Note: the PDK is modified. The flow below ran on IHP SG13G2 with a modified .lib file, in which the cells' delays, pin capacitances and power were randomly rescaled. The results are therefore not those of the original IHP SG13G2. The other PDK files (.lef, .gds, wire RC) are unchanged.

## config.mk

```make
export PLATFORM = ihp-sg13g2
export DESIGN_NAME = proc_debug_reader_flat
export DESIGN_NICKNAME = d
export VERILOG_FILES = /design/src/rtl/proc_debug_pkg.sv /design/src/rtl/proc_debug_reader_if.sv /design/src/rtl/debug_snapshot_buf.sv /design/src/rtl/proc_debug_reader.sv /design/src/flat_wrapper.sv
export SDC_FILE = /design/constraint.sdc
export NUM_CORES = 1
export LEC_CHECK = 0
export BUFFER_PORTS_ARGS = -buffer_cell sg13g2_buf_1
export CORE_MARGIN = 24
export CORE_UTILIZATION = 55
export CTS_CLUSTER_DIAMETER = 30
export DETAILED_ROUTE_END_ITERATION = 8
export GPL_ROUTABILITY_DRIVEN = 0
export GPL_TIMING_DRIVEN = 0
export LIB_FILES = /design/modified/sg13g2_stdcell_typ_1p20V_25C.lib
export PLACE_DENSITY = 0.83
export SETUP_SLACK_MARGIN = 0.5
export SLEW_MARGIN = 20
export SYNTH_ARGS = -nofsm -noshare
export SYNTH_HDL_FRONTEND = slang
export SYNTH_SLANG_ARGS = --single-unit
```

## constraint.sdc

```tcl
create_clock -name clock -period 2.3 [get_ports clock]
set_input_delay 0.46 -clock clock [delete_from_list [all_inputs] [get_ports clock]]
set_output_delay 0.46 -clock clock [all_outputs]
set_load 0.05 [all_outputs]
```

## src/rtl/proc_debug_pkg.sv

```systemverilog
// ----------------------------------------------------------------------------
// proc_debug_pkg
// Shared constants and types for the processor debug-parameter port. The
// processor's debug mux and the host-side reader both use these so the
// address map stays in one place.
//   DBG_ADDR_W   width of debug_reg_addr
//   DBG_ADDR_IP  address that selects the instruction pointer (r0..r7 are 0..7)
//   dbg_state_t  reader FSM states
//   dbg_addr_step  address sweep helper (increments, saturates at 'last')
// ----------------------------------------------------------------------------
package proc_debug_pkg;

    localparam int DBG_ADDR_W = 4;
    localparam logic [DBG_ADDR_W-1:0] DBG_ADDR_IP = 4'd8;

    typedef enum logic [2:0] {
        ST_IDLE    = 3'd0,
        ST_CAPTURE = 3'd1,
        ST_STREAM  = 3'd2,
        ST_HOLD    = 3'd3,
        ST_RESUME  = 3'd4,
        ST_RELEASE = 3'd5
    } dbg_state_t;

    // Next sweep address: counts up and then parks on the last address.
    function automatic logic [DBG_ADDR_W-1:0] dbg_addr_step(
        input logic [DBG_ADDR_W-1:0] addr,
        input logic [DBG_ADDR_W-1:0] last
    );
        return (addr == last) ? addr : addr + DBG_ADDR_W'(1);
    endfunction

endpackage

```

## src/rtl/proc_debug_reader_if.sv

```systemverilog
// ----------------------------------------------------------------------------
// proc_debug_reader_if
// Snapshot stream channel from the debug reader to a downstream consumer
// (UART/JTAG bridge). Plain valid/ready: a word moves on a rising edge where
// snap_valid && snap_ready.
//   snap_valid  producer has a word
//   snap_ready  consumer accepts the word
//   snap_data   snapshot word
//   snap_index  debug address the word was read from
//   snap_last   marks the final word of a snapshot
// master = producer (reader), slave = consumer.
// ----------------------------------------------------------------------------
interface proc_debug_reader_if
    import proc_debug_pkg::*;
#(
    parameter int WORD_SIZE = 18
);
    logic                  snap_valid;
    logic                  snap_ready;
    logic [WORD_SIZE-1:0]  snap_data;
    logic [DBG_ADDR_W-1:0] snap_index;
    logic                  snap_last;

    modport master (
        output snap_valid,
        output snap_data,
        output snap_index,
        output snap_last,
        input  snap_ready
    );

    modport slave (
        input  snap_valid,
        input  snap_data,
        input  snap_index,
        input  snap_last,
        output snap_ready
    );
endinterface

```

## src/rtl/debug_snapshot_buf.sv

```systemverilog
// ----------------------------------------------------------------------------
// debug_snapshot_buf
// NUM_PARAMS x WORD_SIZE register file holding one halt snapshot.
//   clock    write clock
//   i_wr_en  write strobe
//   i_wr_addr / i_wr_data  write port
//   i_rd_addr  read address (combinational read)
//   o_rd_data  read data; out-of-range addresses read as 0
// Contents are not reset: every entry is rewritten before it is read.
// ----------------------------------------------------------------------------
module debug_snapshot_buf
    import proc_debug_pkg::*;
#(
    parameter int WORD_SIZE  = 18,
    parameter int NUM_PARAMS = 9
)
(
    input  logic                  clock,
    input  logic                  i_wr_en,
    input  logic [DBG_ADDR_W-1:0] i_wr_addr,
    input  logic [WORD_SIZE-1:0]  i_wr_data,
    input  logic [DBG_ADDR_W-1:0] i_rd_addr,
    output logic [WORD_SIZE-1:0]  o_rd_data
);

    logic [WORD_SIZE-1:0] r_mem [NUM_PARAMS];

    always_ff @(posedge clock) begin
        if (i_wr_en) begin
            r_mem[i_wr_addr] <= i_wr_data;
        end
    end

    // The reader computes "index+1" one step past the end; return 0 there.
    assign o_rd_data = (int'(i_rd_addr) < NUM_PARAMS) ? r_mem[i_rd_addr] : '0;

endmodule

```

## src/rtl/proc_debug_reader.sv

```systemverilog
// ----------------------------------------------------------------------------
// proc_debug_reader
// Host-side initiator for the processor debug port and wait/continue
// handshake. When the core parks on a wait instruction it sweeps the debug
// address over r0..r7 and ip, captures each word into a snapshot buffer,
// streams the snapshot out, then releases the core with a one-cycle pulse.
//   clock, reset_n            clock, asynchronous active-low reset
//   wait_for_continue         core halted on a wait instruction
//   wait_continue_execution   one-cycle release pulse to the core
//   debug_get_param           debug port enable (high only while capturing)
//   debug_reg_addr            debug parameter address
//   debug_data_out            debug parameter value from the core
//   snap (master)             snapshot stream channel
//   resume_request            consumer permits the core to continue (level)
//   auto_resume               resume without waiting for resume_request
//   busy                      FSM is not idle
//   halt_count                completed halt/resume cycles (wraps)
// All outputs are registered.
// ----------------------------------------------------------------------------
module proc_debug_reader
    import proc_debug_pkg::*;
#(
    parameter int WORD_SIZE     = 18,
    parameter int NUM_PARAMS    = 9,
    parameter int DEBUG_LATENCY = 1
)
(
    input  logic                  clock,
    input  logic                  reset_n,
    input  logic                  wait_for_continue,
    output logic                  wait_continue_execution,
    output logic                  debug_get_param,
    output logic [DBG_ADDR_W-1:0] debug_reg_addr,
    input  logic [WORD_SIZE-1:0]  debug_data_out,
    proc_debug_reader_if.master   snap,
    input  logic                  resume_request,
    input  logic                  auto_resume,
    output logic                  busy,
    output logic [15:0]           halt_count
);

    localparam int CAP_CYCLES = NUM_PARAMS + DEBUG_LATENCY;
    localparam int CNT_W      = $clog2(CAP_CYCLES + 1);
    localparam logic [DBG_ADDR_W-1:0] LAST_IDX = DBG_ADDR_W'(NUM_PARAMS - 1);

    dbg_state_t            r_state;
    logic [CNT_W-1:0]      r_cnt;
    logic [DBG_ADDR_W-1:0] r_addr;
    logic                  r_get_param;
    logic                  r_wce;
    logic                  r_busy;
    logic [15:0]           r_halt_count;
    logic                  r_snap_valid;
    logic [WORD_SIZE-1:0]  r_snap_data;
    logic [DBG_ADDR_W-1:0] r_snap_index;
    logic                  r_snap_last;

    int                    w_wr_off;
    logic                  w_wr_en;
    logic [DBG_ADDR_W-1:0] w_wr_addr;
    logic [DBG_ADDR_W-1:0] w_rd_addr;
    logic [WORD_SIZE-1:0]  w_rd_data;
    logic                  w_xfer;

    // r_cnt counts CAPTURE cycles from 0. The word for address k is on
    // debug_data_out during CAPTURE cycle k+DEBUG_LATENCY-1, so it is written
    // at the end of that cycle.
    assign w_wr_off  = int'(r_cnt) - (DEBUG_LATENCY - 1);
    assign w_wr_en   = (r_state == ST_CAPTURE) && (w_wr_off >= 0) && (w_wr_off < NUM_PARAMS);
    assign w_wr_addr = DBG_ADDR_W'(w_wr_off);

    // Read one word ahead so the next snapshot word loads on the accept edge.
    assign w_rd_addr = (r_state == ST_STREAM) ? r_snap_index + DBG_ADDR_W'(1) : '0;
    assign w_xfer    = r_snap_valid && snap.snap_ready;

    debug_snapshot_buf #(
        .WORD_SIZE  (WORD_SIZE),
        .NUM_PARAMS (NUM_PARAMS)
    ) u_buf (
        .clock     (clock),
        .i_wr_en   (w_wr_en),
        .i_wr_addr (w_wr_addr),
        .i_wr_data (debug_data_out),
        .i_rd_addr (w_rd_addr),
        .o_rd_data (w_rd_data)
    );

    always_ff @(posedge clock or negedge reset_n) begin
        if (!reset_n) begin
            r_state      <= ST_IDLE;
            r_cnt        <= '0;
            r_addr       <= '0;
            r_get_param  <= 1'b0;
            r_wce        <= 1'b0;
            r_busy       <= 1'b0;
            r_halt_count <= '0;
            r_snap_valid <= 1'b0;
            r_snap_data  <= '0;
            r_snap_index <= '0;
            r_snap_last  <= 1'b0;
        end else begin
            r_wce <= 1'b0;
            case (r_state)
                ST_IDLE: begin
                    if (wait_for_continue) begin
                        r_state     <= ST_CAPTURE;
                        r_cnt       <= '0;
                        r_addr      <= '0;
                        r_get_param <= 1'b1;
                        r_busy      <= 1'b1;
                    end
                end

                ST_CAPTURE: begin
                    r_cnt  <= r_cnt + CNT_W'(1);
                    r_addr <= dbg_addr_step(r_addr, LAST_IDX);
                    if (r_cnt == CNT_W'(CAP_CYCLES - 1)) begin
                        // Last word is already in the buffer; present word 0.
                        r_state      <= ST_STREAM;
                        r_get_param  <= 1'b0;
                        r_addr       <= '0;
                        r_snap_valid <= 1'b1;
                        r_snap_data  <= w_rd_data;
                        r_snap_index <= '0;
                        r_snap_last  <= (LAST_IDX == '0);
                    end
                end

                ST_STREAM: begin
                    if (w_xfer) begin
                        if (r_snap_last) begin
                            r_state      <= ST_HOLD;
                            r_snap_valid <= 1'b0;
                            r_snap_last  <= 1'b0;
                        end else begin
                            r_snap_index <= r_snap_index + DBG_ADDR_W'(1);
                            r_snap_data  <= w_rd_data;
                            r_snap_last  <= ((r_snap_index + DBG_ADDR_W'(1)) == LAST_IDX);
                        end
                    end
                end

                ST_HOLD: begin
                    if (resume_request || auto_resume) begin
                        r_state      <= ST_RESUME;
                        r_wce        <= 1'b1;
                        r_halt_count <= r_halt_count + 16'd1;
                    end
                end

                ST_RESUME: begin
                    r_state <= ST_RELEASE;
                end

                ST_RELEASE: begin
                    // A still-high wait level belongs to the halt just served.
                    if (!wait_for_continue) begin
                        r_state <= ST_IDLE;
                        r_busy  <= 1'b0;
                    end
                end

                default: begin
                    r_state     <= ST_IDLE;
                    r_busy      <= 1'b0;
                    r_get_param <= 1'b0;
                end
            endcase
        end
    end

    assign wait_continue_execution = r_wce;
    assign debug_get_param         = r_get_param;
    assign debug_reg_addr          = r_addr;
    assign busy                    = r_busy;
    assign halt_count              = r_halt_count;
    assign snap.snap_valid         = r_snap_valid;
    assign snap.snap_data          = r_snap_data;
    assign snap.snap_index         = r_snap_index;
    assign snap.snap_last          = r_snap_last;

endmodule

```

## src/flat_wrapper.sv

```systemverilog
// flat-port wrapper written by rule: the top's interface ports become plain ports
module proc_debug_reader_flat import proc_debug_pkg::*;
#(
    parameter int WORD_SIZE     = 18,
    parameter int NUM_PARAMS    = 9,
    parameter int DEBUG_LATENCY = 1
)
  (clock, reset_n, wait_for_continue, wait_continue_execution, debug_get_param, debug_reg_addr, debug_data_out, resume_request, auto_resume, busy, halt_count, snap_snap_valid, snap_snap_data, snap_snap_index, snap_snap_last, snap_snap_ready);
  proc_debug_reader_if #(.WORD_SIZE(WORD_SIZE)) snap_i ();
  input  logic clock;
  input  logic reset_n;
  input  logic wait_for_continue;
  output logic wait_continue_execution;
  output logic debug_get_param;
  output logic [DBG_ADDR_W-1:0] debug_reg_addr;
  input  logic [WORD_SIZE-1:0] debug_data_out;
  input  logic resume_request;
  input  logic auto_resume;
  output logic busy;
  output logic [15:0] halt_count;
  output wire logic [$bits(snap_i.snap_valid)-1:0] snap_snap_valid;
  output wire logic [$bits(snap_i.snap_data)-1:0] snap_snap_data;
  output wire logic [$bits(snap_i.snap_index)-1:0] snap_snap_index;
  output wire logic [$bits(snap_i.snap_last)-1:0] snap_snap_last;
  input wire logic [$bits(snap_i.snap_ready)-1:0] snap_snap_ready;
  assign snap_snap_valid = snap_i.snap_valid;
  assign snap_snap_data = snap_i.snap_data;
  assign snap_snap_index = snap_i.snap_index;
  assign snap_snap_last = snap_i.snap_last;
  assign snap_i.snap_ready = snap_snap_ready;
  proc_debug_reader #(.WORD_SIZE(WORD_SIZE), .NUM_PARAMS(NUM_PARAMS), .DEBUG_LATENCY(DEBUG_LATENCY)) u_core (.clock(clock), .reset_n(reset_n), .wait_for_continue(wait_for_continue), .wait_continue_execution(wait_continue_execution), .debug_get_param(debug_get_param), .debug_reg_addr(debug_reg_addr), .debug_data_out(debug_data_out), .snap(snap_i), .resume_request(resume_request), .auto_resume(auto_resume), .busy(busy), .halt_count(halt_count));
endmodule
```

## ihp-sg13g2_excerpts/config.mk

```make
# Some lines of ihp-sg13g2/config.mk
# A value set with ?= is a default, which the design's own settings replace.
export DONT_USE_CELLS += \
sg13g2_lgcp_1 \
sg13g2_sighold \
sg13g2_slgcp_1 \
sg13g2_dfrbp_2
export IO_PLACER_V ?= Metal2
export IO_PLACER_H ?= Metal3
export CORE_MARGIN ?= 17.5
export PLACE_DENSITY ?= 0.65
export MIN_ROUTING_LAYER    ?= Metal2
export MAX_ROUTING_LAYER    ?= Metal5
```

## ihp-sg13g2_excerpts/tech.lef

```lef
# Some lines of ihp-sg13g2/lef/sg13g2_tech.lef
LAYER Metal2
  TYPE ROUTING ;
  DIRECTION VERTICAL ;
  PITCH 0.48 ;
  WIDTH 0.20 ;
END Metal2
LAYER Metal3
  TYPE ROUTING ;
  DIRECTION HORIZONTAL ;
  PITCH 0.42 ;
  WIDTH 0.20 ;
END Metal3
LAYER Metal4
  TYPE ROUTING ;
  DIRECTION VERTICAL ;
  PITCH 0.48 ;
  WIDTH 0.20 ;
END Metal4
LAYER Metal5
  TYPE ROUTING ;
  DIRECTION HORIZONTAL ;
  PITCH 0.42 ;
  WIDTH 0.20 ;
END Metal5
# Some lines of ihp-sg13g2/lef/sg13g2_stdcell.lef
SITE CoreSite
  CLASS CORE ;
  SIZE 0.48 BY 3.78 ;
END CoreSite
```

## ihp-sg13g2_excerpts/setRC.tcl

```tcl
# Some lines of ihp-sg13g2/setRC.tcl
# kohm/um and pF/um, for estimates until the routed wires are extracted.
set_layer_rc -layer Metal2 -resistance 2.53519E-03 -capacitance 1.69121E-04
set_layer_rc -layer Metal3 -resistance 1.54329E-03 -capacitance 1.82832E-04
set_layer_rc -layer Metal4 -resistance 6.31424E-04 -capacitance 1.66454E-04
set_layer_rc -layer Metal5 -resistance 6.84051E-04 -capacitance 8.57431E-05
set_wire_rc -signal -resistance 2.07259E-03 -capacitance 1.73072E-04
set_wire_rc -clock -resistance 2.48603E-03 -capacitance 1.44812E-04
```

## ihp-sg13g2_excerpts/modified/cells.lib

```liberty
/* modified .lib (not the original values) */
/* Excerpt of the modified library that the flow read. Cells: for some kinds of gate, the type with
   the most instances after synthesis (run 1). It also covers part of the worst setup path after
   layout (run 1). Delay tables are given for some arcs of that path, cut to the rows and columns
   near its slews and loads. Where several tables fit an arc's edges, the slowest sets its delay;
   tables that set no delay on this path are left out. Further tables are examples, with their first
   few index points only. Everything else is left out. */
/* /design/modified/sg13g2_stdcell_typ_1p20V_25C.lib (modified) */
library (sg13g2_stdcell_typ_1p20V_25C) {
  delay_model : table_lookup;
  capacitive_load_unit (1,pf);
  leakage_power_unit : "1pW";
  time_unit : "1ns";
  voltage_unit : "1V";
  nom_voltage : 1.2;
  power_lut_template (POWER_7x7ds1) {
    variable_1 : input_transition_time;
    variable_2 : total_output_net_capacitance;
  }
  lu_table_template (TIMING_DELAY_7x7ds1) {
    variable_1 : input_net_transition;
    variable_2 : total_output_net_capacitance;
  }
  power_lut_template (passive_POWER_7x1ds1) {
    variable_1 : input_transition_time;
  }
  cell (sg13g2_a21o_1) {
    area : 12.7008;
    pin (X) {
      direction : "output";
      function : "((A1*A2)+B1)";
      timing () {
        related_pin : "A1";
        timing_sense : positive_unate;
        timing_type : combinational;
        when : "!B1";
        cell_rise (TIMING_DELAY_7x7ds1) {
          index_1 ("0.174, 0.3294, 0.6408");
          index_2 ("0.001, 0.0234");
          values ( \
            "0.197473, 0.297468", \
            "0.249526, 0.351423", \
            "0.322994, 0.432051" \
          );
        }
      }
    }
    pin (A1) {
      direction : "input";
      capacitance : 0.00358721;
      rise_capacitance : 0.00357717;
      fall_capacitance : 0.00359725;
    }
    pin (A2) {
      direction : "input";
      capacitance : 0.00370569;
      rise_capacitance : 0.00376383;
      fall_capacitance : 0.00364753;
    }
    pin (B1) {
      direction : "input";
      capacitance : 0.00347375;
      rise_capacitance : 0.00355867;
      fall_capacitance : 0.00338885;
    }
  }
  cell (sg13g2_a21oi_1) {
    area : 9.072;
    cell_leakage_power : 45.7908;
    pin (Y) {
      direction : "output";
      function : "!((A1*A2)+B1)";
    }
    pin (A1) {
      direction : "input";
      capacitance : 0.00397837;
      rise_capacitance : 0.00394141;
      fall_capacitance : 0.00401533;
    }
    pin (A2) {
      direction : "input";
      capacitance : 0.00402533;
      rise_capacitance : 0.00408648;
      fall_capacitance : 0.00396417;
    }
    pin (B1) {
      direction : "input";
      capacitance : 0.00379934;
      rise_capacitance : 0.00389242;
      fall_capacitance : 0.00370628;
    }
  }
  cell (sg13g2_and2_1) {
    area : 9.072;
    cell_leakage_power : 63.3006;
    pin (X) {
      direction : "output";
      function : "(A*B)";
      timing () {
        related_pin : "A";
        timing_sense : positive_unate;
        timing_type : combinational;
        cell_rise (TIMING_DELAY_7x7ds1) {
          index_1 ("0.0186, 0.0966, 0.174");
          index_2 ("0.001, 0.0234, 0.039");
          values ( \
            "0.0987833, 0.201272, 0.26639", \
            "0.146746, 0.250685, 0.315689", \
            "0.17822, 0.283391, 0.348732" \
          );
        }
      }
    }
    pin (A) {
      direction : "input";
      capacitance : 0.00282224;
      rise_capacitance : 0.00282425;
      fall_capacitance : 0.00282022;
    }
    pin (B) {
      direction : "input";
      capacitance : 0.00281509;
      rise_capacitance : 0.00287434;
      fall_capacitance : 0.00275584;
    }
  }
  cell (sg13g2_buf_4) {
    area : 14.5152;
    cell_leakage_power : 131.568;
    pin (X) {
      direction : "output";
      function : "A";
      internal_power () {
        related_pin : "A";
        rise_power (POWER_7x7ds1) {
          index_1 ("0.0186, 0.0966");
          index_2 ("0.001, 0.0936");
          values ( \
            "0.0191942, 0.0210892", \
            "0.018913, 0.0202346" \
          );
        }
      }
    }
    pin (A) {
      direction : "input";
      capacitance : 0.00333193;
      rise_capacitance : 0.00347328;
      fall_capacitance : 0.0031906;
    }
  }
  cell (sg13g2_buf_8) {
    area : 23.5872;
    pin (X) {
      direction : "output";
      function : "A";
      timing () {
        related_pin : "A";
        timing_sense : positive_unate;
        timing_type : combinational;
        cell_fall (TIMING_DELAY_7x7ds1) {
          index_1 ("0.0186, 0.0966, 0.174");
          index_2 ("0.001, 0.1872");
          values ( \
            "0.0907788, 0.185161", \
            "0.144285, 0.240409", \
            "0.179909, 0.27915" \
          );
        }
      }
    }
    pin (A) {
      direction : "input";
      capacitance : 0.0077092;
      rise_capacitance : 0.00783797;
      fall_capacitance : 0.00758045;
    }
  }
  cell (sg13g2_dfrbpq_1) {
    area : 48.9888;
    cell_leakage_power : 183.786;
    pin (Q) {
      direction : "output";
      function : "IQ";
    }
    pin (CLK) {
      direction : "input";
      capacitance : 0.0034898;
      rise_capacitance : 0.00374138;
      fall_capacitance : 0.00319628;
      internal_power () {
        rise_power (passive_POWER_7x1ds1) {
          index_1 ("0.0186, 0.0966, 0.174");
          values ( \
            "0.00850604, 0.00820859, 0.00822891" \
          );
        }
      }
    }
    pin (D) {
      direction : "input";
      capacitance : 0.00178872;
      rise_capacitance : 0.00177601;
      fall_capacitance : 0.00180145;
    }
    pin (RESET_B) {
      direction : "input";
      capacitance : 0.00640919;
      rise_capacitance : 0.0064217;
      fall_capacitance : 0.00639876;
    }
    ff (IQ,IQN) {
      clear : "RESET_B'";
      clocked_on : "CLK";
      next_state : "D";
    }
  }
  cell (sg13g2_dfrbpq_2) {
    area : 50.8032;
    pin (Q) {
      direction : "output";
      function : "IQ";
      timing () {
        related_pin : "CLK";
        timing_sense : non_unate;
        timing_type : rising_edge;
        cell_fall (TIMING_DELAY_7x7ds1) {
          index_1 ("0.0186, 0.0966, 0.174");
          index_2 ("0.001, 0.0468");
          values ( \
            "0.246858, 0.33917", \
            "0.302472, 0.394678", \
            "0.339938, 0.432136" \
          );
        }
      }
    }
    pin (CLK) {
      direction : "input";
      capacitance : 0.00350162;
      rise_capacitance : 0.00375363;
      fall_capacitance : 0.00320759;
    }
    pin (D) {
      direction : "input";
      capacitance : 0.00179333;
      rise_capacitance : 0.0017808;
      fall_capacitance : 0.00180588;
    }
    pin (RESET_B) {
      direction : "input";
      capacitance : 0.00646471;
      rise_capacitance : 0.00647776;
      fall_capacitance : 0.00645383;
    }
    ff (IQ,IQN) {
      clear : "RESET_B'";
      clocked_on : "CLK";
      next_state : "D";
    }
  }
  cell (sg13g2_inv_1) {
    area : 5.4432;
    cell_leakage_power : 47.2524;
    pin (Y) {
      direction : "output";
      function : "!(A)";
      timing () {
        related_pin : "A";
        timing_sense : negative_unate;
        timing_type : combinational;
        cell_rise (TIMING_DELAY_7x7ds1) {
          index_1 ("0.0186, 0.0966, 0.174");
          index_2 ("0.001, 0.0234");
          values ( \
            "0.0207703, 0.0857459", \
            "0.0402317, 0.128653", \
            "0.0499539, 0.16264" \
          );
        }
      }
    }
    pin (A) {
      direction : "input";
      capacitance : 0.00335492;
      rise_capacitance : 0.00341546;
      fall_capacitance : 0.00329438;
    }
  }
  cell (sg13g2_mux2_1) {
    area : 18.144;
    cell_leakage_power : 100.999;
    pin (X) {
      direction : "output";
      function : "(!S*A0)+(S*A1)";
      timing () {
        related_pin : "A0";
        timing_sense : positive_unate;
        timing_type : combinational;
        cell_rise (TIMING_DELAY_7x7ds1) {
          index_1 ("0.0186, 0.0966");
          index_2 ("0.001, 0.0234");
          values ( \
            "0.0793178, 0.150218", \
            "0.114972, 0.186207" \
          );
        }
      }
      internal_power () {
        related_pin : "S";
        rise_power (POWER_7x7ds1) {
          index_1 ("0.0186, 0.0966");
          index_2 ("0.001, 0.0234");
          values ( \
            "0.00726142, 0.0075659", \
            "0.00718834, 0.00747738" \
          );
        }
      }
    }
    pin (A0) {
      direction : "input";
      capacitance : 0.00278055;
      rise_capacitance : 0.00282301;
      fall_capacitance : 0.00273808;
    }
    pin (A1) {
      direction : "input";
      capacitance : 0.00288461;
      rise_capacitance : 0.0029269;
      fall_capacitance : 0.00284232;
    }
    pin (S) {
      direction : "input";
      capacitance : 0.00505031;
      rise_capacitance : 0.00509659;
      fall_capacitance : 0.00500403;
    }
  }
  cell (sg13g2_nand2b_1) {
    area : 9.072;
    cell_leakage_power : 83.6017;
    pin (Y) {
      direction : "output";
      function : "!(!A_N*B)";
    }
    pin (A_N) {
      direction : "input";
      capacitance : 0.00248882;
      rise_capacitance : 0.00252203;
      fall_capacitance : 0.00245561;
    }
    pin (B) {
      direction : "input";
      capacitance : 0.00335816;
      rise_capacitance : 0.00348952;
      fall_capacitance : 0.00322681;
    }
  }
  cell (sg13g2_nand2b_2) {
    area : 14.5152;
    pin (Y) {
      direction : "output";
      function : "!(!A_N*B)";
      timing () {
        related_pin : "A_N";
        timing_sense : positive_unate;
        timing_type : combinational;
        cell_fall (TIMING_DELAY_7x7ds1) {
          index_1 ("0.0186, 0.0966, 0.174");
          index_2 ("0.001, 0.0468");
          values ( \
            "0.0757922, 0.16941", \
            "0.110148, 0.203968", \
            "0.133685, 0.228659" \
          );
        }
      }
    }
    pin (A_N) {
      direction : "input";
      capacitance : 0.00244164;
      rise_capacitance : 0.00247762;
      fall_capacitance : 0.00240568;
    }
    pin (B) {
      direction : "input";
      capacitance : 0.00623338;
      rise_capacitance : 0.0063363;
      fall_capacitance : 0.00613046;
    }
  }
  cell (sg13g2_nor3_1) {
    area : 9.072;
    cell_leakage_power : 45.6404;
    pin (Y) {
      direction : "output";
      function : "!(A+B+C)";
    }
    pin (A) {
      direction : "input";
      capacitance : 0.00313142;
      rise_capacitance : 0.00308894;
      fall_capacitance : 0.00317389;
    }
    pin (B) {
      direction : "input";
      capacitance : 0.00314315;
      rise_capacitance : 0.00313316;
      fall_capacitance : 0.00315316;
    }
    pin (C) {
      direction : "input";
      capacitance : 0.00301471;
      rise_capacitance : 0.00309523;
      fall_capacitance : 0.00293419;
    }
  }
  cell (sg13g2_nor4_2) {
    area : 21.7728;
    pin (Y) {
      direction : "output";
      function : "!(A+B+C+D)";
      timing () {
        related_pin : "B";
        timing_sense : negative_unate;
        timing_type : combinational;
        cell_rise (TIMING_DELAY_7x7ds1) {
          index_1 ("0.174, 0.3294, 0.6408");
          index_2 ("0.001, 0.0468");
          values ( \
            "0.223909, 0.648004", \
            "0.258263, 0.708805", \
            "0.299714, 0.816981" \
          );
        }
      }
    }
    pin (A) {
      direction : "input";
      capacitance : 0.00598924;
      rise_capacitance : 0.00592004;
      fall_capacitance : 0.00605842;
    }
    pin (B) {
      direction : "input";
      capacitance : 0.00594585;
      rise_capacitance : 0.0059278;
      fall_capacitance : 0.00596388;
    }
    pin (C) {
      direction : "input";
      capacitance : 0.00589894;
      rise_capacitance : 0.00592816;
      fall_capacitance : 0.00586973;
    }
    pin (D) {
      direction : "input";
      capacitance : 0.00575533;
      rise_capacitance : 0.00594743;
      fall_capacitance : 0.00556323;
    }
  }
  cell (sg13g2_o21ai_1) {
    area : 9.072;
    cell_leakage_power : 81.0496;
    pin (Y) {
      direction : "output";
      function : "!((A1+A2)*B1)";
      timing () {
        related_pin : "A1";
        timing_sense : negative_unate;
        timing_type : combinational;
        cell_fall (TIMING_DELAY_7x7ds1) {
          index_1 ("0.0186, 0.0966");
          index_2 ("0.0234, 0.039");
          values ( \
            "0.173902, 0.253498", \
            "0.217163, 0.297334" \
          );
        }
      }
    }
    pin (A1) {
      direction : "input";
      capacitance : 0.00380985;
      rise_capacitance : 0.00391452;
      fall_capacitance : 0.00370518;
    }
    pin (A2) {
      direction : "input";
      capacitance : 0.00377488;
      rise_capacitance : 0.00398612;
      fall_capacitance : 0.00356364;
    }
    pin (B1) {
      direction : "input";
      capacitance : 0.00362688;
      rise_capacitance : 0.00372857;
      fall_capacitance : 0.00352519;
    }
  }
  cell (sg13g2_or2_1) {
    area : 9.072;
    cell_leakage_power : 60.8944;
    pin (X) {
      direction : "output";
      function : "(A+B)";
      timing () {
        related_pin : "B";
        timing_sense : positive_unate;
        timing_type : combinational;
        cell_fall (TIMING_DELAY_7x7ds1) {
          index_1 ("0.0186, 0.0966");
          index_2 ("0.001, 0.0234, 0.039");
          values ( \
            "0.125584, 0.220161, 0.27251", \
            "0.172246, 0.268087, 0.320911" \
          );
        }
      }
    }
    pin (A) {
      direction : "input";
      capacitance : 0.00318469;
      rise_capacitance : 0.0031725;
      fall_capacitance : 0.00319687;
    }
    pin (B) {
      direction : "input";
      capacitance : 0.00296328;
      rise_capacitance : 0.00303016;
      fall_capacitance : 0.0028964;
    }
  }
  cell (sg13g2_tiehi) {
    area : 7.2576;
    cell_leakage_power : 22.0651;
    pin (L_HI) {
      direction : "output";
      function : "1";
    }
  }
  cell (sg13g2_xnor2_1) {
    area : 14.5152;
    cell_leakage_power : 99.3312;
    pin (Y) {
      direction : "output";
      function : "!(A^B)";
      timing () {
        related_pin : "A";
        timing_sense : non_unate;
        timing_type : combinational;
        cell_rise (TIMING_DELAY_7x7ds1) {
          index_1 ("0.0186, 0.0966");
          index_2 ("0.001, 0.0234");
          values ( \
            "0.0456927, 0.156589", \
            "0.0688278, 0.18361" \
          );
        }
      }
    }
    pin (A) {
      direction : "input";
      capacitance : 0.00713967;
      rise_capacitance : 0.00718182;
      fall_capacitance : 0.00709752;
    }
    pin (B) {
      direction : "input";
      capacitance : 0.00646215;
      rise_capacitance : 0.0064892;
      fall_capacitance : 0.0064351;
    }
  }
}
```

Results with the modified .lib:
* Word level (Yosys, flattened, before mapping)
Memories as Yosys holds them, arrays and structs flattened.
Cells that the tools add are included.
** Storage, ports and cells
- Input bits :: 24
- Output and inout port bits :: 47
- Bits in writable memories :: 162
- Flip-flop bits (word level) :: 54
- Memories :: 1
** Operators by class
- Equality and inequality tests :: 16
- Reductions and logical operators :: 18
- Order comparisons :: 3
- Multiplexer cells :: 38
- Bitwise gates (word level) :: 2
- Add/sub/neg operators :: 4
** Memories
- u_core.u_buf.r_mem :: depth 9, width 18, read ports 1, clocked after memory_dff 0, write ports 1, RTL line debug_snapshot_buf.sv:26 : logic [WORD_SIZE-1:0] r_mem [NUM_PARAMS];
** Operators with widths (count)
- $mux W18 :: 4
- $pmux W18 S2 :: 1
- $mux W4 :: 7
- $pmux W4 S2 :: 3
- $mux W3 :: 6
- $pmux W3 S6 :: 1
- $add A16 B1 Y16 const B :: 1
- $add A4 B1 Y4 const B :: 3
- $eq A4 B4 Y1 const B :: 3
- $mux W1 :: 12
- $reduce_and A3 Y1 :: 4
- $lt A4 B4 Y1 const B :: 2
- $ne A2 B2 Y1 const B :: 4
- $reduce_and A4 Y1 :: 2
- $reduce_or A4 Y1 :: 2
- $eq A3 B2 Y1 const B :: 2
- $eq A3 B3 Y1 const B :: 2
- $ne A2 B1 Y1 const B :: 3
- $pmux W1 S3 :: 2
- $reduce_and A6 Y1 :: 1
- $ge A4 B1 Y1 const B :: 1
- $pmux W1 S2 :: 2
- $reduce_and A2 Y1 :: 2
- $reduce_bool A2 Y1 :: 2
- 6 further kinds :: 9

* Longest topological paths before layout
Gate-level depths: netlist (run 1).
- Word-level depth :: 7
- Mapped depth :: 11

* By module
From an unflattened synthesis (run 1), not the netlist that was laid out.
** Second synthesis, totals
- Cells, all modules :: 789
- Area, all modules :: 18954.1 sq um
** By module, submodules not included
- debug_snapshot_buf :: cells an instance 566, instances 1, seq. area each 7936.2 sq um, area each 14340.3 sq um
- proc_debug_reader :: cells an instance 223, instances 1, seq. area each 2645.4 sq um, area each 4613.9 sq um

* Worst setup path before layout (run 1)
No wires, ideal clock.
- Path type :: register to register
- From :: register u_core.r_snap_index[0] (netlist: u_core.snap.snap_index[0])
- To :: register u_core.r_snap_data[12] (netlist: u_core.snap.snap_data[12])
- Arrival :: 2.109 ns
- Setup slack :: 0.009 ns
- Path buffers :: 4
- Data required time :: 2.118 ns
- Stages on the path, launching flop included :: 11
- Setup time :: 0.182 ns
- Cells stage by stage :: dfrbpq_1 > buf_4 > and2_1 > buf_2 > xnor2_1 > or2_1 > buf_8 > buf_2 > nor3_1 > nor4_2 > a21o_1
** Between the ends
- Cells in the longest elaborated chain, start to end :: 7
- Elaborated cells between the ends (all ways) :: 9
** Ends and longest elaborated chain
- start: declaration :: RTL line proc_debug_reader.sv:55 : logic [DBG_ADDR_W-1:0] r_snap_index;
- start signal: assignment :: RTL line proc_debug_reader.sv:136 : r_snap_index <= r_snap_index + DBG_ADDR_W'(1);
- $add A4 B1 Y4 (*) :: RTL line proc_debug_reader.sv:73 : assign w_rd_addr = (r_state == ST_STREAM) ? r_snap_index + DBG_ADDR_W'(1) : '0;
- $mux W4 (*) :: RTL line proc_debug_reader.sv:73
- $mem_v2 Z9 W18 or $lt A4 B4 Y1 (tied branches)
- $mux W18 (*) :: RTL line debug_snapshot_buf.sv:35 : assign o_rd_data = (int'(i_rd_addr) < NUM_PARAMS) ? r_mem[i_rd_addr] : '0;
- $mux W18 :: RTL line proc_debug_reader.sv:131 : if (r_snap_last) begin
- $mux W18 :: RTL line proc_debug_reader.sv:130 : if (w_xfer) begin
- $pmux W18 S2 (*) :: RTL line proc_debug_reader.sv:103 : case (r_state)
- end signal: assignment :: RTL line proc_debug_reader.sv:123 : r_snap_data <= w_rd_data;
- end signal: assignment :: RTL line proc_debug_reader.sv:137 : r_snap_data <= w_rd_data;
- end: declaration :: RTL line proc_debug_reader.sv:54 : logic [WORD_SIZE-1:0] r_snap_data;
Mark *: on every way between the ends. The rest lies on a longest branch, timed or not. The select of a mux whose other input is x is not followed.
A chain may end at the register's enable or synchronous reset.

* Worst setup path after layout (run 1)
- From :: register u_core.r_state[2]
- To :: register u_core.r_snap_data[15] (netlist: u_core.snap.snap_data[15])
** Between the ends
- Cells in the longest elaborated chain, start to end :: 7
- Elaborated cells between the ends (all ways) :: 15
** Ends and longest elaborated chain
- start: declaration :: RTL line proc_debug_reader.sv:46 : dbg_state_t r_state;
- start signal: assignment :: RTL line proc_debug_reader.sv:90 : r_state <= ST_IDLE;
- start signal: assignment :: RTL line proc_debug_reader.sv:106 : r_state <= ST_CAPTURE;
- start signal: assignment :: RTL line proc_debug_reader.sv:119 : r_state <= ST_STREAM;
- $eq A3 B2 Y1 :: RTL line proc_debug_reader.sv:73, proc_debug_reader.sv:103
- $mux W4 :: RTL line proc_debug_reader.sv:73
- $mem_v2 Z9 W18 or $lt A4 B4 Y1 (tied branches)
- $mux W18 :: RTL line debug_snapshot_buf.sv:35
- $mux W18 :: RTL line proc_debug_reader.sv:131
- $mux W18 :: RTL line proc_debug_reader.sv:130
- $pmux W18 S2 :: RTL line proc_debug_reader.sv:103
Parallel ways exist; a longest one is shown, timed or not. The select of a mux whose other input is x is not followed.

* Cells and area after synthesis (run 1), for the excerpt's cell types
** Cells by type
- dfrbpq_1 :: count 216, area 10581.6 sq um
- mux2_1 :: count 166, area 3011.9 sq um
- nor3_1 :: count 44, area 399.2 sq um
- a21oi_1 :: count 41, area 372.0 sq um
- o21ai_1 :: count 41, area 372.0 sq um
- nand2b_1 :: count 37, area 335.7 sq um
- buf_4 :: count 30, area 435.5 sq um
- inv_1 :: count 28, area 152.4 sq um
- a21o_1 :: count 17, area 215.9 sq um
- xnor2_1 :: count 14, area 203.2 sq um
- nor4_2 :: count 11, area 239.5 sq um
- buf_8 :: count 9, area 212.3 sq um
- and2_1 :: count 7, area 63.5 sq um
- or2_1 :: count 6, area 54.4 sq um
- nand2b_2 :: count 1, area 14.5 sq um
- tiehi :: count 1, area 7.3 sq um
- other types (19) :: count 157, area 1946.7 sq um
- total :: count 826, area 18617.4 sq um

* Worst setup path after layout (run 1), arc by arc
Extracted parasitics: loads include the wires, and delays are computed at the effective capacitance, not at the whole load.
** Launch
- Path type :: register to register
- Clock arrival at the launching flip-flop :: 0.5077 ns
** Arcs
- dfrbpq_2 :: arc CLK->Q, edge in and out rise->fall, wire delay to the input 0.0000 ns, slew at the input 0.0380 ns, load 0.0209 pF, cell delay 0.3006 ns
- buf_16 :: arc A->X, edge in and out fall->fall, wire delay to the input 0.0004 ns, slew at the input 0.0660 ns, load 0.0341 pF, cell delay 0.1317 ns
- buf_16 :: arc A->X, edge in and out fall->fall, wire delay to the input 0.0010 ns, slew at the input 0.0342 ns, load 0.0187 pF, cell delay 0.1060 ns
- nand2b_2 :: arc A_N->Y, edge in and out fall->fall, wire delay to the input 0.0004 ns, slew at the input 0.0288 ns, load 0.0086 pF, cell delay 0.0958 ns
- buf_8 :: arc A->X, edge in and out fall->fall, wire delay to the input 0.0001 ns, slew at the input 0.0523 ns, load 0.0317 pF, cell delay 0.1294 ns
- or2_1 :: arc B->X, edge in and out fall->fall, wire delay to the input 0.0009 ns, slew at the input 0.0399 ns, load 0.0222 pF, cell delay 0.2280 ns
- buf_8 :: arc A->X, edge in and out fall->fall, wire delay to the input 0.0004 ns, slew at the input 0.1248 ns, load 0.0305 pF, cell delay 0.1725 ns
- buf_16 :: arc A->X, edge in and out fall->fall, wire delay to the input 0.0007 ns, slew at the input 0.0433 ns, load 0.0484 pF, cell delay 0.1196 ns
- nor2b_2 :: arc A->Y, edge in and out fall->rise, wire delay to the input 0.0020 ns, slew at the input 0.0365 ns, load 0.0170 pF, cell delay 0.1268 ns
- buf_8 :: arc A->X, edge in and out rise->rise, wire delay to the input 0.0004 ns, slew at the input 0.1307 ns, load 0.0324 pF, cell delay 0.1685 ns
- buf_16 :: arc A->X, edge in and out rise->rise, wire delay to the input 0.0006 ns, slew at the input 0.0485 ns, load 0.0270 pF, cell delay 0.1088 ns
- buf_16 :: arc A->X, edge in and out rise->rise, wire delay to the input 0.0004 ns, slew at the input 0.0316 ns, load 0.0630 pF, cell delay 0.1072 ns
- o21ai_1 :: arc A1->Y, edge in and out rise->fall, wire delay to the input 0.0004 ns, slew at the input 0.0420 ns, load 0.0259 pF, cell delay 0.1992 ns
- nor4_2 :: arc B->Y, edge in and out fall->rise, wire delay to the input 0.0010 ns, slew at the input 0.2013 ns, load 0.0197 pF, cell delay 0.4052 ns
- a21o_1 :: arc A1->X, edge in and out rise->rise, wire delay to the input 0.0006 ns, slew at the input 0.3388 ns, load 0.0050 pF, cell delay 0.2701 ns
** End of the path
- Arrival :: 3.1861 ns
- Data required time :: 2.6348 ns
- Setup slack :: -0.5513 ns

Results with the modified .lib:
==> impl_metrics.tcl, run 1 <==
set metrics [dict create \
    outcome "finished with violations" \
    violations "setup timing" \
    place_ws_ns -1.40 \
    first_pass_iters 5 \
    numClockSinks 216 \
    dr.first_iter.drc_count 1126 \
    clockBufferDepth 3 \
    pwr-share-comb_pct 32.4 \
    num_rows 48 \
    rsz0062_at_grt "yes" \
    crit_fanout 7 \
    r2r_cells 14 \
    grt_max_degree 9 \
    clkPwrFrac_pct 35.0 \
    grt_antenna_before_repair 0 \
    drv_slew 0 \
    p_leak_nw 256 \
    min_path_type "in2reg" \
    final_common_cell "dfrbpq_1" \
    syn_inst 826 \
    port-buffer-count 52 \
    final_cell_mix "dfrbpq_1, buf_1, mux2_1" \
    track_usage_pct 14.3 \
    cts_made_buffers 65 \
    dp_hpwl_um 28700 \
    wl_metal4_um 11700 \
    drive_gt1_share_pct 28.4 \
    grt_pass1_wl_um 84300 \
    io_pins 71 \
    fin_nets 1371 \
    p_sw_mw 6.16 \
    clk_latency_ns 0.52 \
    dr_wl_metal3_um 26700 \
    post-route-min-period_ns 2.85 \
    critPathLaunchType "register" \
    synth.ff_latch_count 216 \
    drt_wl_total_um 70800 \
    postLayoutCellArea_um2 29800 \
    switching_share_pct 29.7 \
    synth.cell_area_um2 18600 \
    drv_fanout 0 \
    area_growth_pct 60.3 \
    cts.clk_slew.worst_paths_ns 0.04 \
    tightest_slew_ns 0.423 \
    finClkSkew_ns 0.0201 \
    cts_tree "done" \
    cts_root_buffer "buf_8" \
    overflow 0 \
    viasPerCell 7.42 \
    final_hold_viol_count 0 \
    rrSetupSlack_ns -0.55 \
    post-route-period-util_pct 124 \
    core_um2 33400 \
    min_to "u_core.u_buf.r_mem[2][10]$_DFFE_PP_" \
    synth_cell_type_count 35 \
    yosysWarnings 1 \
    p_per_area_nw_per_um2 696 \
    nWellTaps 0 \
    die_w_um 232 \
    wl_per_cell_um 51.1 \
    slew_headroom_pct 83.1 \
    p_int_mw 14.6 \
    htree_num_levels 3 \
    end_kind "register" \
    vias 10300 \
    power_mw 20.8 \
    diodes 0 \
    ys_seq_area_share_pct 56.8 \
    r2r_start "u_core.r_state[2]$_DFFE_PN0P_" \
    drc 0 \
    required_ns 2.63 \
    grt_pass1_vias 9344 \
    min_from "debug_data_out[10]" \
    avgSynthCellArea_um2 22.5 \
    die_h_um 232 \
    dpl-instance-area_um2 21100 \
    dieArea_um2 53800 \
    wl_metal2_um 32300 \
    drv_cap 0 \
    worst_r2r_endpoint "u_core.snap.snap_data[15]$_DFFE_PN0P_" \
    p_seq_share_pct 32.6 \
    crit_type "reg2reg" \
    fin_ws_ns -0.551 \
    num-fill-cells 642 \
    ant_nets 0 \
    start_util_pct 55.8 \
    whs_ns 0.233 \
    ir_worst_vdd_mv 11.5 \
    cp.arrival_ns 3.19 \
    max_freq_ghz 0.351 \
    min_path_cells 2 \
    setup_viol_count_final 177 \
]
==> repair_timing <==
action                                  in CTS  in global routing
hold buffers                                 0                  0
gates resized for setup                    303                 97
endpoints found under the setup margin     212                224
setup buffers                              109                 59
pin swaps                                   62                 49
==> worst max-delay path, cell delays in order (launching register included) <==
cell and delay (ns):
dfrbpq_2 0.30, buf_16 0.13, buf_16 0.11, nand2b_2 0.10
buf_8 0.13, or2_1 0.23, buf_8 0.17, buf_16 0.12
nor2b_2 0.13, buf_8 0.17, buf_16 0.11, buf_16 0.11
o21ai_1 0.20, nor4_2 0.41, a21o_1 0.27
==> stage by stage <==
step | cells | TNS [ns] | util [%]
floorplan | 987 | 0 | -
global placement | 1039 | -58.24 | 61.5
detailed placement | 1112 | -88.56 | 63.1
CTS | 1326 | -1.88 | 85.6
global route | 1385 | -59.03 | 89.5
finish | 1385 | -47.95 | 89.5
==> layout make-up <==
cell class	count	area [um2]	area share (%)
Clock inverter	14	152	0.511
Clock buffer	91	3540	11.9
Buffer	80	1800	6.03
Sequential cell	216	10600	35.5
Timing Repair Buffer	293	5150	17.3
Inverter	28	152	0.511
Tie cell	162	1180	3.94
Multi-Input combinational cell	501	7290	24.4
==> per-layer routing <==
layer	up-vias	part of all wire, %	GRT usage, %
Metal3	1126	38	19.3
Metal5	-	0.29	0
Metal2	5094	46	36.0
Metal1	4020	-	-
Metal4	40	16	4.27
==> sequential cells by signal, summed over array words and instances, names as in the netlist <==
name	cells
u_core.snap.snap_index	4
u_core.wait_continue_execution	1
u_core.busy	1
u_core.r_cnt	4
u_core.snap.snap_data	18
u_core.snap.snap_last	1
u_core.snap.snap_valid	1
u_core.halt_count	16
u_core.debug_reg_addr	4
u_core.debug_get_param	1
u_core.r_state	3
u_core.u_buf.r_mem	162
==> power by group through the flow <==
stage          Sequential, mW  Combinational [mW]  Clock, mW
2_1_floorplan            6.66                2.56          0
3_3_place_gp             6.41                3.54          0
3_5_place_dp             6.46                3.80          0
4_1_cts                  6.47                5.38       6.98
5_1_grt                  6.83                6.93       7.37
6_report                 6.77                6.74       7.27
==> logic make-up (layout without fill, tap and decap cells) <==
kind of cell    count (synthesis)  after routing  share of synthesized area [%]
flops                         216            216                           56.8
simple gates                  196            196                           10.2
mux                           183            183                           19.7
buf+inv                       108            506                           6.41
compound gates                103            103                           5.41
xor+xnor                       19             19                           1.48
other cells                     1            162                         0.0390
==> worst max path at each step <==
stage | end | depth (start not counted) | start | slack [ns]
finish | u_core.snap.snap_data[15]$_DFFE_PN0P_ | 14 | u_core.r_state[2]$_DFFE_PN0P_ | -0.55
global placement | u_core.snap.snap_data[11]$_DFFE_PN0P_ | 1 | reset_n | -1.09
detailed placement | u_core.snap.snap_data[10]$_DFFE_PN0P_ | 15 | u_core.r_state[2]$_DFFE_PN0P_ | -1.40
floorplan | u_core.snap.snap_data[2]$_DFFE_PN0P_ | 10 | u_core.snap.snap_index[0]$_DFFE_PN0P_ | 0.33
global route | u_core.snap.snap_data[8]$_DFFE_PN0P_ | 14 | u_core.r_state[2]$_DFFE_PN0P_ | -0.61
CTS | u_core.snap.snap_data[10]$_DFFE_PN0P_ | 15 | u_core.r_state[2]$_DFFE_PN0P_ | -0.16
==> Yosys cell counts <==
cell type | instances | share of area, %
inv_1 | 28 | 0.82
and2_1 | 7 | 0.34
xnor2_1 | 14 | 1.1
nor4_2 | 11 | 1.3
buf_4 | 30 | 2.3
nand2_1 | 32 | 1.2
nor2_2 | 2 | 0.12
nand4_1 | 4 | 0.23
or3_1 | 3 | 0.20
a221oi_1 | 1 | 0.078
mux4_1 | 17 | 3.5
buf_16 | 2 | 0.49
tiehi | 1 | 0.039
a22oi_1 | 3 | 0.17
mux2_1 | 166 | 16
buf_8 | 9 | 1.1
nand3_1 | 14 | 0.68
nor2b_1 | 7 | 0.34
dfrbpq_1 | 216 | 57
nor2_1 | 15 | 0.58
a21o_1 | 17 | 1.2
or2_1 | 6 | 0.29
o21ai_1 | 41 | 2.0
nor2b_2 | 1 | 0.068
nor4_1 | 8 | 0.47
a21oi_1 | 41 | 2.0
nand2b_2 | 1 | 0.078
nor3_1 | 44 | 2.1
xor2_1 | 5 | 0.39
nand2b_1 | 37 | 1.8
and4_1 | 1 | 0.078
buf_1 | 28 | 1.1
nand2_2 | 2 | 0.12
or4_1 | 1 | 0.078
buf_2 | 11 | 0.54
No activity file was read; power rests on OpenSTA's default activity.
==> inputs of run 2 (changes only) <==
--- a/config.mk
+++ b/config.mk
@@ -6,7 +6,7 @@
 export NUM_CORES = 1
 export LEC_CHECK = 0
 export BUFFER_PORTS_ARGS = -buffer_cell sg13g2_buf_1
-export CORE_MARGIN = 24
+export CORE_MARGIN = 17
 export CORE_UTILIZATION = 55
 export CTS_CLUSTER_DIAMETER = 30
 export DETAILED_ROUTE_END_ITERATION = 8
Results with the modified .lib:
==> run 2 against run 1 <==
  * The flow still finishes with violations (setup timing)
  * Sequential power barely moved
  * Wire length fell by 2.5%
  * Hold slack got worse by 0.0045 ns
  * Largest cell class unchanged
==> impl_metrics.tcl, run 2 (synthesized netlist as in run 1, its figures left out) <==
set metrics [dict create \
    outcome "finished with violations" \
    violations "setup timing" \
    top_register "u_core.u_buf.r_mem" \
    dpl-instance-area_um2 21100 \
    top_usage_layer "Metal2" \
    metal4_usage_pct 3.11 \
    dieArea_um2 47500 \
    finClkSkew_ns 0.0167 \
    crit_top_cell "buf_1" \
    setup_viol_count_final 194 \
    drc 0 \
    min_path_type "in2reg" \
    critical_path.max_stage_delay_ns 0.30 \
    start_util_pct 56.0 \
    overflow 0 \
    port-buffer-count 52 \
    p_leak_nw 263 \
    grt_max_degree 9 \
    ir_worst_vdd_mv 8.56 \
    grt_pass1_vias 8702 \
    cts_tree "done" \
    ant_nets 0 \
    p_per_area_nw_per_um2 704 \
    end_kind "register" \
    post-route-min-period_ns 3.03 \
    drive_gt1_share_pct 27.9 \
    viasPerCell 7.51 \
    drt_wl_total_um 69000 \
    die_w_um 218 \
    final_common_cell "dfrbpq_1" \
    drv_fanout 0 \
    clockBufferDepth 3 \
    required_ns 2.59 \
    cts_root_buffer "buf_8" \
    max_freq_ghz 0.330 \
    drv_slew 0 \
    cp.arrival_ns 3.32 \
    cp_cell_sequence "buf_16 -> buf_16 -> buf_8 -> nor2_2 -> buf_2 -> nand4_1 -> buf_1 -> o21ai_1 -> buf_1 -> buf_1 -> buf_1 -> buf_1 -> buf_1 -> buf_1 -> buf_2 -> o21ai_1 -> o21ai_1" \
    io_pins 71 \
    slew_headroom_pct 82.0 \
    cts.clk_slew.worst_paths_ns 0.04 \
    cts_hold_buf 0 \
    metal3_usage_pct 20.4 \
    num_rows 48 \
    nWellTaps 0 \
    diodes 0 \
    vias 10300 \
    clk_latency_ns 0.51 \
    track_usage_pct 14.9 \
    crit_type "reg2reg" \
    grt_pass1_wl_um 77500 \
    fin_nets 1350 \
    final_cell_mix "dfrbpq_1, buf_1, mux2_1" \
    dp_hpwl_um 27400 \
    post-route-period-util_pct 132 \
    cpLargestDelayFamily "buffers and inverters" \
    core_um2 33300 \
    dr.first_iter.drc_count 1384 \
    slowest_stage "dfrbpq_2" \
    drv_cap 0 \
    tightest_slew_ns 0.452 \
    cts_made_buffers 62 \
    fin_ws_ns -0.731 \
    area_growth_pct 58.6 \
    die_h_um 218 \
    htree_num_levels 3 \
    critPathLaunchType "register" \
    first_pass_iters 5 \
    wl_per_cell_um 50.5 \
    numClockSinks 216 \
    grt_antenna_before_repair 0 \
    postLayoutCellArea_um2 29500 \
    largest_register_ffs 162 \
    final_hold_viol_count 0 \
    rsz0062_at_grt "yes" \
    crit_fanout 3 \
    cp.buffers_inverters 12 \
    grtUsagemetal2_pct 38.4 \
    power_mw 20.8 \
]
## run 2: timing repair
| item | 4_1_cts | 5_1_grt |
|---|---|---|
| resized for setup | 255 | 129 |
| setup buffers | 77 | 74 |
| pin swaps | 68 | 34 |
| setup endpoints to repair | 218 | 234 |
| hold endpoints to repair | 0 | 0 |
## run 2: report_power, final
group          total (mW)  internal [mW]  switching (mW)
sequential           6.76           5.77           0.991
combinational        6.84           3.71            3.12
clock                7.19           5.19            2.01
total                20.8           14.7            6.12
## run 2: final timing paths
| kind | slack, ns | end | cells past startpoint | startpoint |
|---|---|---|---|---|
| worst max register to register | -0.73 | u_core.snap.snap_data[14]$_DFFE_PN0P_ | 17 | u_core.r_state[2]$_DFFE_PN0P_ |
| min in group asynchronous | 0.68 | u_core.snap.snap_data[6]$_DFFE_PN0P_ | 2 | reset_n |
| max in group asynchronous | 0.55 | u_core.halt_count[1]$_DFFE_PN0P_ | 4 | reset_n |
| worst min register to register | 0.39 | u_core.halt_count[15]$_DFFE_PN0P_ | 1 | u_core.halt_count[15]$_DFFE_PN0P_ |
| worst min-delay path | 0.23 | u_core.u_buf.r_mem[2][9]$_DFFE_PP_ | 2 | debug_data_out[9] |
| worst max-delay path | -0.73 | u_core.snap.snap_data[14]$_DFFE_PN0P_ | 17 | u_core.r_state[2]$_DFFE_PN0P_ |
## run 2: final cells by class
class,count,area [um2]
tie cells,162,1180
clock buffers,94,3530
repair buffers,275,4880
inverters,28,152
multi-input cells,501,7290
flip-flops and latches,216,10600
clock inverters,12,131
fillers,592,3740
plain buffers,80,1780
## run 2: stage by stage
step           util, %  setup slack [ns]  hold slack, ns  std cells  setup TNS, ns
2_1_floorplan        -             0.335           0.401        987              0
3_5_place_dp      63.3             -1.42           0.375       1111         -80.19
6_report          88.7            -0.731           0.229       1368         -62.34
5_1_grt           88.7            -0.761           0.208       1368         -73.88
4_1_cts           83.4            -0.157           0.201       1294          -1.52
3_3_place_gp      61.7             -1.08           0.375       1039         -58.24
## run 2: per-layer routing
metal   share of wire, %  wire length (um)
Metal2                45             31200
Metal3                37             25700
Metal4                17             11800
Metal5              0.46               318
